## config.mk

```make
export PLATFORM = asap7
export DESIGN_NAME = ram12x73_fifo_ctrl
export DESIGN_NICKNAME = d
export VERILOG_FILES = /design/src/rtl/ram12x73_pkg.sv /design/src/rtl/ram_rd_obuf.sv /design/src/rtl/ram12x73_fifo_ctrl.sv
export SDC_FILE = /design/constraint.sdc
export NUM_CORES = 1
export LEC_CHECK = 0
export BUFFER_PORTS_ARGS = -buffer_cell BUFx2_ASAP7_75t_R
export CAP_MARGIN = 20
export CORE_UTILIZATION = 46
export CORNER = BC
export CTS_BUF_LIST = BUFx2_ASAP7_75t_R
export DETAILED_ROUTE_END_ITERATION = 16
export PLACE_DENSITY = 0.7
export SLEW_MARGIN = 0
export SYNTH_ARGS = -nofsm -noshare
export SYNTH_HDL_FRONTEND = slang
export SYNTH_SLANG_ARGS = --single-unit
```

## constraint.sdc

```tcl
# times in ps, capacitances in fF
create_clock -name clk -period 340 [get_ports clk]
set_input_delay 102 -clock clk [delete_from_list [all_inputs] [get_ports clk]]
set_output_delay 102 -clock clk [all_outputs]
set_load 1 [all_outputs]
```

## src/rtl/ram12x73_pkg.sv

```systemverilog
// rtl/ram12x73_pkg.sv - shared constants, word type and pointer helper for the 12x73 RAM FIFO controller
//
// Purpose: single source for the RAM geometry, read latency and output buffer
// sizing used by ram12x73_fifo_ctrl and ram_rd_obuf.
// Ports: none (package).
package ram12x73_pkg;

  localparam int WIDTH  = 73;   // data word width
  localparam int DEPTH  = 12;   // RAM entries
  localparam int AW     = 4;    // RAM address width
  localparam int RD_LAT = 2;    // ram_rd_en edge to valid ram_rd_data
  localparam int OBUF   = 3;    // output buffer entries (RD_LAT+1)
  localparam int CW     = 4;    // occupancy counter width, holds 0..15
  localparam int OW     = 2;    // output buffer pointer/count width

  typedef logic [WIDTH-1:0] word_t;

  // RAM pointer increment; DEPTH is not a power of two so wrap explicitly.
  function automatic logic [AW-1:0] ram_ptr_inc(input logic [AW-1:0] p);
    return (p == AW'(DEPTH - 1)) ? '0 : p + AW'(1);
  endfunction

endpackage

```

## src/rtl/ram_rd_obuf.sv

```systemverilog
// rtl/ram_rd_obuf.sv - small register FIFO that absorbs RAM read returns
//
// Purpose: OBUF-entry circular register FIFO holding words returned by the RAM
// macro until the consumer pops them. Simultaneous push and pop are allowed;
// the caller guarantees it never pushes into a full buffer.
// Ports:
//   clk, rst_n   clock, asynchronous active-low reset
//   push         capture push_data this cycle
//   push_data    word returned by the RAM
//   pop          remove the head entry this cycle
//   head_data    head entry (register output, 0 after reset)
//   cnt          number of entries held, 0..OBUF
//   valid        buffer holds at least one entry
module ram_rd_obuf
  import ram12x73_pkg::*;
(
  input  logic          clk,
  input  logic          rst_n,
  input  logic          push,
  input  word_t         push_data,
  input  logic          pop,
  output word_t         head_data,
  output logic [OW-1:0] cnt,
  output logic          valid
);

  word_t         mem [OBUF];
  logic [OW-1:0] wp;
  logic [OW-1:0] rp;

  function automatic logic [OW-1:0] obuf_inc(input logic [OW-1:0] p);
    return (p == OW'(OBUF - 1)) ? '0 : p + OW'(1);
  endfunction

  always_ff @(posedge clk or negedge rst_n) begin
    if (!rst_n) begin
      for (int i = 0; i < OBUF; i++) mem[i] <= '0;
      wp  <= '0;
      rp  <= '0;
      cnt <= '0;
    end else begin
      if (push) begin
        mem[wp] <= push_data;
        wp      <= obuf_inc(wp);
      end
      if (pop) rp <= obuf_inc(rp);
      case ({push, pop})
        2'b10:   cnt <= cnt + OW'(1);
        2'b01:   cnt <= cnt - OW'(1);
        default: cnt <= cnt;
      endcase
    end
  end

  assign head_data = mem[rp];
  assign valid     = (cnt != '0);

endmodule

```

## src/rtl/ram12x73_fifo_ctrl.sv

```systemverilog
// rtl/ram12x73_fifo_ctrl.sv - valid/ready FIFO controller around the 12x73 RAM macro
//
// Purpose: drives the write and read ports of a 12x73 RAM with 2-cycle read
// latency and presents a valid/ready FIFO. A 3-entry register buffer behind
// the RAM read port hides the latency for 1 word/cycle throughput.
// Ports:
//   clk, rst_n                         clock, asynchronous active-low reset
//   in_valid, in_ready, in_data        push side
//   out_valid, out_ready, out_data     pop side, out_data is the registered head
//   count                              RAM + in-flight + buffer occupancy, 0..15
//   ram_wr_en, ram_wr_addr, ram_wr_data  RAM write port
//   ram_rd_en, ram_rd_addr             RAM read request
//   ram_rd_data                        RAM read data, valid RD_LAT cycles after ram_rd_en
module ram12x73_fifo_ctrl
  import ram12x73_pkg::*;
(
  input  logic              clk,
  input  logic              rst_n,
  input  logic              in_valid,
  output logic              in_ready,
  input  logic [WIDTH-1:0]  in_data,
  output logic              out_valid,
  input  logic              out_ready,
  output logic [WIDTH-1:0]  out_data,
  output logic [3:0]        count,
  output logic              ram_wr_en,
  output logic [AW-1:0]     ram_wr_addr,
  output logic [WIDTH-1:0]  ram_wr_data,
  output logic              ram_rd_en,
  output logic [AW-1:0]     ram_rd_addr,
  input  logic [WIDTH-1:0]  ram_rd_data
);

  logic [AW-1:0]     wr_ptr;
  logic [AW-1:0]     rd_ptr;
  logic [CW-1:0]     ram_cnt;
  logic [RD_LAT-1:0] pipe;       // one bit per outstanding read, oldest at the top
  logic [CW-1:0]     inflight;
  logic [CW-1:0]     credit_used;
  logic [OW-1:0]     obuf_cnt;
  logic              push;
  logic              pop;
  logic              issue;
  logic              capture;

  always_comb begin
    inflight = '0;
    for (int i = 0; i < RD_LAT; i++) inflight = inflight + CW'(pipe[i]);
  end

  // Gated by rst_n so nothing reaches the macro while reset is held.
  assign in_ready = rst_n && (ram_cnt != CW'(DEPTH));
  assign push     = in_valid && in_ready;
  assign pop      = out_valid && out_ready;

  // A read may issue only if its word is guaranteed a buffer slot on return.
  // Counting this cycle's pop as credit is what allows back-to-back issue.
  assign credit_used = inflight + CW'(obuf_cnt) - CW'(pop);
  assign issue       = rst_n && (ram_cnt != '0) && (credit_used < CW'(OBUF));
  assign capture     = pipe[RD_LAT-1];

  assign ram_wr_en   = push;
  assign ram_wr_addr = wr_ptr;
  assign ram_wr_data = in_data;
  assign ram_rd_en   = issue;
  assign ram_rd_addr = rd_ptr;

  // The macro latches read data at the issue edge, so the slot is free then.
  always_ff @(posedge clk or negedge rst_n) begin
    if (!rst_n) begin
      wr_ptr  <= '0;
      rd_ptr  <= '0;
      ram_cnt <= '0;
      pipe    <= '0;
    end else begin
      if (push)  wr_ptr <= ram_ptr_inc(wr_ptr);
      if (issue) rd_ptr <= ram_ptr_inc(rd_ptr);
      case ({push, issue})
        2'b10:   ram_cnt <= ram_cnt + CW'(1);
        2'b01:   ram_cnt <= ram_cnt - CW'(1);
        default: ram_cnt <= ram_cnt;
      endcase
      pipe <= {pipe[RD_LAT-2:0], issue};
    end
  end

  // ram_rd_data is only looked at when the oldest pipe stage is set.
  ram_rd_obuf u_obuf (
    .clk       (clk),
    .rst_n     (rst_n),
    .push      (capture),
    .push_data (ram_rd_data),
    .pop       (pop),
    .head_data (out_data),
    .cnt       (obuf_cnt),
    .valid     (out_valid)
  );

  assign count = ram_cnt + inflight + CW'(obuf_cnt);

endmodule

```

==> flow_metrics.py, run 1 <==
metrics = {
    "cells_and_area": {
        "diodes": 0,
        "utilization_pct": 56.4,
        "final_nets": 1846,
        "final_cell_area_sq_um": 220,
        "areaGrowthSynthToFinish_pct": 21.7,
        "final_cells": 1860,
        "final_cell_mix": "AO21x1 (299), DFFASRHQNx1 (239), TIEHIx1 (239)",
        "layout_commonest_cell": "AO21x1",
        "drive_above_1_share_pct": 30.9,
    },
    "place": {
        "post-place-ws_ps": 26.9,
        "dpl_cell_area_sq_um": 200,
        "routabilityCongestion": 0.544,
        "dp.cells": 1718,
        "post-dp-hpwl_mm": 2.37,
        "port_buffers": 165,
    },
    "worst_setup_path": {
        "path_buf_inv": 3,
        "crit_arrival_ps": 264,
        "critical-path-max-stage-delay_ps": 57,
        "path_class": "register to output pin",
        "crit_chain": "NOR2x2, INVx2, FAx1, BUFx3, NAND2x2, FAx1, XNOR2x2, BUFx3",
        "cp_max_fo": 3,
        "cp-end-kind": "output pin",
        "crit_required_ps": 238,
        "cp_slowest_cell": "DFFASRHQNx1",
        "worst_setup_path_start_kind": "register",
        "crit_family": "flip-flops",
    },
    "synth": {
        "synth_fa_ha_area_share_pct": 0.452,
        "yosys_warnings": 1,
        "yosys.area.top_type_share_pct": 50.2,
        "yosys-top-cells-area": "DFFASRHQNx1 (50%), AO21x1 (14%), NOR2x1 (10%)",
        "syn-cell-area_sq_um": 181,
        "synth_seq_cells": 239,
        "synth_comb_area_leader": "compound AO/OA/AOI/OAI gates",
        "syn_inst": 1300,
        "synth_xor_area_share_pct": 1.00,
        "synth_compound_area_share_pct": 20.1,
        "synth_area_leader_cell": "DFFASRHQNx1",
        "avgSynthCellArea_sq_um": 0.139,
        "yosysSeqAreaShare_pct": 50.2,
        "synthSimpleGateAreaFrac_pct": 18.8,
        "synth.distinct_cells": 30,
    },
    "grt": {
        "grt_pass1_wl_mm": 6.25,
        "grt_pass1_vias": 11700,
        "grt.total_usage_pct": 10.1,
        "grt.overflow.total": 0,
        "grt_max_degree": 110,
    },
    "power_and_ir_drop": {
        "p_leak_nw": 109,
        "totalPowerFinal_mw": 6.74,
        "ir_drop_mv": 8.21,
        "power_density_nw_per_um2": 30700,
    },
    "clock_network": {
        "clkTransAtPathRegs_ps": 19,
        "hold_buffers": 0,
        "clock_path_buffers": 3,
        "cts_tree": "built",
        "clockRootBuffer": "BUFx2",
        "clock_sinks": 239,
        "cts_buffers": 42,
        "clkLatencyLatePin_ps": 69,
        "htree_levels": 2,
    },
    "sta": {
        "finalHoldViolations": 0,
        "finalClockSkew_ps": 3.54,
        "setup_ws_ps": -26.4,
        "hold_slack_ps": 38.6,
        "maxSlewHeadroom_pct": 33.0,
        "worst_slew_pin_slew_ps": 214,
        "finalSetupTns_ps": -277,
        "max_freq_mhz": 2730,
        "fin_crit_ps": 366,
        "setup_viol": 44,
        "rsz0062_at_grt": "true",
        "slew_viol_final": 0,
        "finalCritPeriodShare_pct": 108,
    },
    "floorplanning": {
        "rows": 73,
        "die_x_um": 21.8,
        "pin_count": 312,
        "die_y_um": 21.8,
        "floorplan.initialDensity_pct": 46.4,
        "core_sq_um": 390,
        "die_area_sq_um": 476,
    },
    "flow_run": {
        "drv_cap": 0,
    },
    "detailed_routing": {
        "vias": 12900,
        "routedWlPerCell_um": 2.25,
        "drt_iter0_markers": 349,
        "antenna_left": 0,
        "routed_via_density": 6.95,
        "drcViolationCount": 0,
        "wirelength_mm": 4.19,
        "first_pass_iters": 4,
    },
    "status": {
        "status": "finished with violations",
        "violations": "setup timing",
    },
    "worst_hold_path": {
        "hold_class": "register to register",
    },
}
## synth_stat cells
| library cell | count |
|---|---|
| OA21x2 | 3 |
| AO32x1 | 1 |
| OR3x1 | 3 |
| NOR2x1 | 208 |
| BUFx3 | 12 |
| OA211x2 | 72 |
| BUFx2 | 148 |
| OAI21x1 | 4 |
| OR2x2 | 3 |
| BUFx6f | 2 |
| TIEHIx1 | 1 |
| AND3x1 | 7 |
| AOI211x1 | 1 |
| AO211x2 | 1 |
| OR5x1 | 2 |
| NOR3x1 | 1 |
| INVx2 | 1 |
| DFFASRHQNx1 | 239 |
| AND2x2 | 75 |
| XNOR2x2 | 7 |
| XOR2x2 | 1 |
| AO21x1 | 299 |
| FAx1 | 4 |
| NAND2x1 | 80 |
| AND4x2 | 1 |
| OA22x2 | 1 |
| AOI21x1 | 2 |
| INVx1 | 112 |
| AND4x1 | 6 |
| XNOR2x1 | 3 |
## repair_timing
| item | CTS | global route |
|---|---|---|
| gates cloned | 23 | 12 |
| setup endpoints to repair | 74 | 78 |
| pin swaps | 24 | 37 |
| gates resized for setup | 133 | 85 |
| setup buffers | 24 | 25 |
## path summary, 6_finish.rpt
path,slack [ps],startpoint,depth (start not counted),end
hold reg to reg,39,ram_wr_addr[3],1,ram_wr_addr[3]
setup reg to reg,75,pipe[0],9,ram_cnt[2]
max in group asynchronous,120,rst_n,3,u_obuf.mem[39]
setup / recovery,-26,pipe[0],8,count[3]
min in group asynchronous,57,rst_n,2,u_obuf.mem[147]
hold / removal,39,ram_wr_addr[3],1,ram_wr_addr[3]
## sequential cells by signal, summed over array words and instances, names as in the netlist
| signal | cells |
|---|---|
| u_obuf.mem | 219 |
| ram_cnt | 4 |
| ram_rd_addr | 4 |
| ram_wr_addr | 4 |
| pipe | 2 |
| u_obuf.cnt | 2 |
| u_obuf.rp | 2 |
| u_obuf.wp | 2 |
## area by class of cell
cell class	count	area [sq um]
clock buffer	58	4.23
tie	239	10.5
tap	146	4.26
timing repair buffer	271	30.2
clock inverter	8	0.467
inverter	113	5.10
multi-input combinational	786	74.5
fill	2008	170
sequential	239	90.6
## logic make-up after synthesis
logic type | Yosys count
AO/OA/AOI/OAI | 384
XOR/XNOR | 11
adder cells (fa/ha/maj) | 4
buffers and inverters | 275
flip-flops | 239
other | 1
AND/OR/NAND/NOR | 386
## power breakdown
part / leakage [nW] / internal (mW) / switching [mW]
Combinational: 79.0 / 2.31 / 1.71
Sequential: 27.1 / 1.73 / 0.378
Clock: 2.78 / 0.229 / 0.384
Total: 109 / 4.27 / 2.47
## layer usage
layer,GRT usage (%),vias up,wire (um)
M4,3.29,275,500
M7,0,-,0
M1,-,4669,-
M2,22.8,7098,1460
M3,20.0,867,2020
M5,3.45,16,194
M6,0.209,0,7
Power figures use the tool's default switching activity.
==> run 2: changes to the inputs <==
--- a/constraint.sdc
+++ b/constraint.sdc
@@ -4,2 +4,2 @@
 set_output_delay 102 -clock clk [all_outputs]
-set_load 1 [all_outputs]
+set_load 5 [all_outputs]
==> run 2 against run 1 <==
Net effect:
- the flow still finishes with violations (setup timing)
- design area down 1.7%
- combinational power up 9.5%
- worst setup slack worse by 4.0 ps
- power up 5.4%
- non-clock buffer count down 17
- clock-buffer cell count up 5
- register-to-register slack better by 4 ps
- sequential power about the same
- flip-flop and latch count unchanged
- cell count down 1.0%
- core utilization down 0.97 points
==> flow_metrics.py, run 2 (same netlist as run 1, synthesis figures left out) <==
metrics = {
    "status": {
        "status": "finished with violations",
        "violations": "setup timing",
    },
    "floorplanning": {
        "pin_count": 312,
        "die_area_sq_um": 476,
        "core_sq_um": 390,
        "die_y_um": 21.8,
        "rows": 73,
        "floorplan.initialDensity_pct": 46.4,
        "die_x_um": 21.8,
    },
    "clock_network": {
        "hold_buffers": 0,
        "clock_sinks": 239,
        "clkLatencyLatePin_ps": 70,
        "clkTransAtPathRegs_ps": 18,
        "htree_levels": 2,
        "cts_buffers": 42,
        "cts_tree": "built",
        "clock_path_buffers": 3,
        "clockRootBuffer": "BUFx2",
    },
    "detailed_routing": {
        "vias": 12600,
        "drt_iter0_markers": 241,
        "routedWlPerCell_um": 2.15,
        "wirelength_mm": 3.96,
        "drcViolationCount": 0,
        "first_pass_iters": 4,
        "antenna_left": 0,
        "routed_via_density": 6.83,
    },
    "sta": {
        "finalCritPeriodShare_pct": 109,
        "fin_crit_ps": 370,
        "setup_viol": 70,
        "maxSlewHeadroom_pct": 20.4,
        "finalClockSkew_ps": 4.62,
        "slew_viol_final": 0,
        "setup_ws_ps": -30.4,
        "rsz0062_at_grt": "true",
        "finalHoldViolations": 0,
        "max_freq_mhz": 2700,
        "worst_slew_pin_slew_ps": 255,
        "finalSetupTns_ps": -730,
    },
    "power_and_ir_drop": {
        "p_leak_nw": 104,
        "power_density_nw_per_um2": 32900,
        "ir_drop_mv": 7.55,
    },
    "worst_hold_path": {
        "hold_class": "register to register",
        "hold_depth": 1,
    },
    "worst_setup_path": {
        "crit_arrival_ps": 268,
        "cp-end-kind": "output pin",
        "crit_required_ps": 238,
        "r2r.worst_path.cells": 10,
        "path_class": "register to output pin",
        "worst_setup_path_start_kind": "register",
        "cp_max_fo": 3,
    },
    "cells_and_area": {
        "drive_above_1_share_pct": 29.4,
        "final_cell_mix": "AO21x1 (299), DFFASRHQNx1 (239), TIEHIx1 (239)",
        "diodes": 0,
        "largest-register": "u_obuf.mem",
        "largest_register_ffs": 219,
        "final_cell_area_sq_um": 216,
        "fillCellCount": 2056,
        "areaGrowthSynthToFinish_pct": 19.6,
        "layout_commonest_cell": "AO21x1",
        "final_nets": 1829,
    },
    "grt": {
        "busiest_layer": "M2",
        "grt.total_usage_pct": 9.91,
        "grt_pass1_vias": 11700,
        "use_m4_pct": 3.74,
        "grt_pass1_wl_mm": 6.17,
        "use_m3_pct": 19.1,
        "grt_use_m2_pct": 22.9,
        "grt.overflow.total": 0,
        "grt_max_degree": 107,
    },
    "place": {
        "post-place-ws_ps": 21.7,
        "post-dp-hpwl_mm": 2.37,
        "dpl_cell_area_sq_um": 200,
        "port_buffers": 165,
        "routabilityCongestion": 0.539,
    },
    "flow_run": {
        "drv_cap": 0,
    },
}
run 2: changes by cell type in the layout (fill, tap and decap cells not counted), moves of 4 or more:
cell,delta
BUFx3,+4
BUFx6f,-6
INVx2,-8
NAND2x1,+9
NAND2x2,-9
run 2: final timing paths:
check,from,to,slack (ps)
setup / recovery,pipe[1],count[3],-30
hold / removal,ram_wr_addr[3],ram_wr_addr[3],39
setup reg to reg,u_obuf.cnt[1],ram_cnt[2],79
hold reg to reg,ram_wr_addr[3],ram_wr_addr[3],39
max in group asynchronous,rst_n,u_obuf.mem[46],145
min in group asynchronous,rst_n,ram_cnt[3],57
run 2: what timing repair did:
action | in CTS | in global routing
endpoints found under the setup margin | 75 | 78
gates resized for setup | 170 | 25
hold endpoints to repair | 0 | 0
gates cloned | 22 | 2
setup buffers | 26 | 8
pin swaps | 9 | 22
run 2: worst max-delay path, stage by stage (launching register included):
cell and delay, ps:
DFFASRHQNx1 52, NOR2x1 18, INVx2 10, FAx1 30, BUFx3 20, NAND2x2 7
FAx1 16, XNOR2x2 30, BUFx6f 14
run 2: routing by layer:
metal / wire length (um) / vias up
M7: 0 / -
M6: 7 / 0
M5: 182 / 16
M4: 488 / 263
M3: 1860 / 825
M2: 1420 / 6833
M1: - / 4634
run 2: cell type report:
type | instances | area (sq um) | area share (%)
inverter | 113 | 5.03 | 2.33
tap | 146 | 4.26 | 1.97
multi-input combinational | 786 | 73.8 | 34.2
timing repair buffer | 254 | 27.1 | 12.6
clock buffer | 63 | 4.59 | 2.13
sequential | 239 | 90.6 | 41.9
clock inverter | 1 | 0.0583 | 0.0270
tie | 239 | 10.5 | 4.84
run 2: power breakdown:
group          internal (mW)  switching, mW
Sequential              1.74          0.368
Clock                  0.241          0.368
Combinational           2.23           2.17
run 2: metrics by stage:
step | total power, mW | std cells | utilization (%) | hold WS (ps)
after floorplan | 5.21 | 1538 | - | 36.9
after global routing | 7.36 | 1841 | 55.4 | 33.6
final | 7.11 | 1841 | 55.4 | 38.6
after CTS | 7.05 | 1835 | 55.0 | 38.2
after detailed placement | 5.86 | 1723 | 51.2 | 38.6
after global placement | 5.84 | 1723 | 51.2 | 37.6
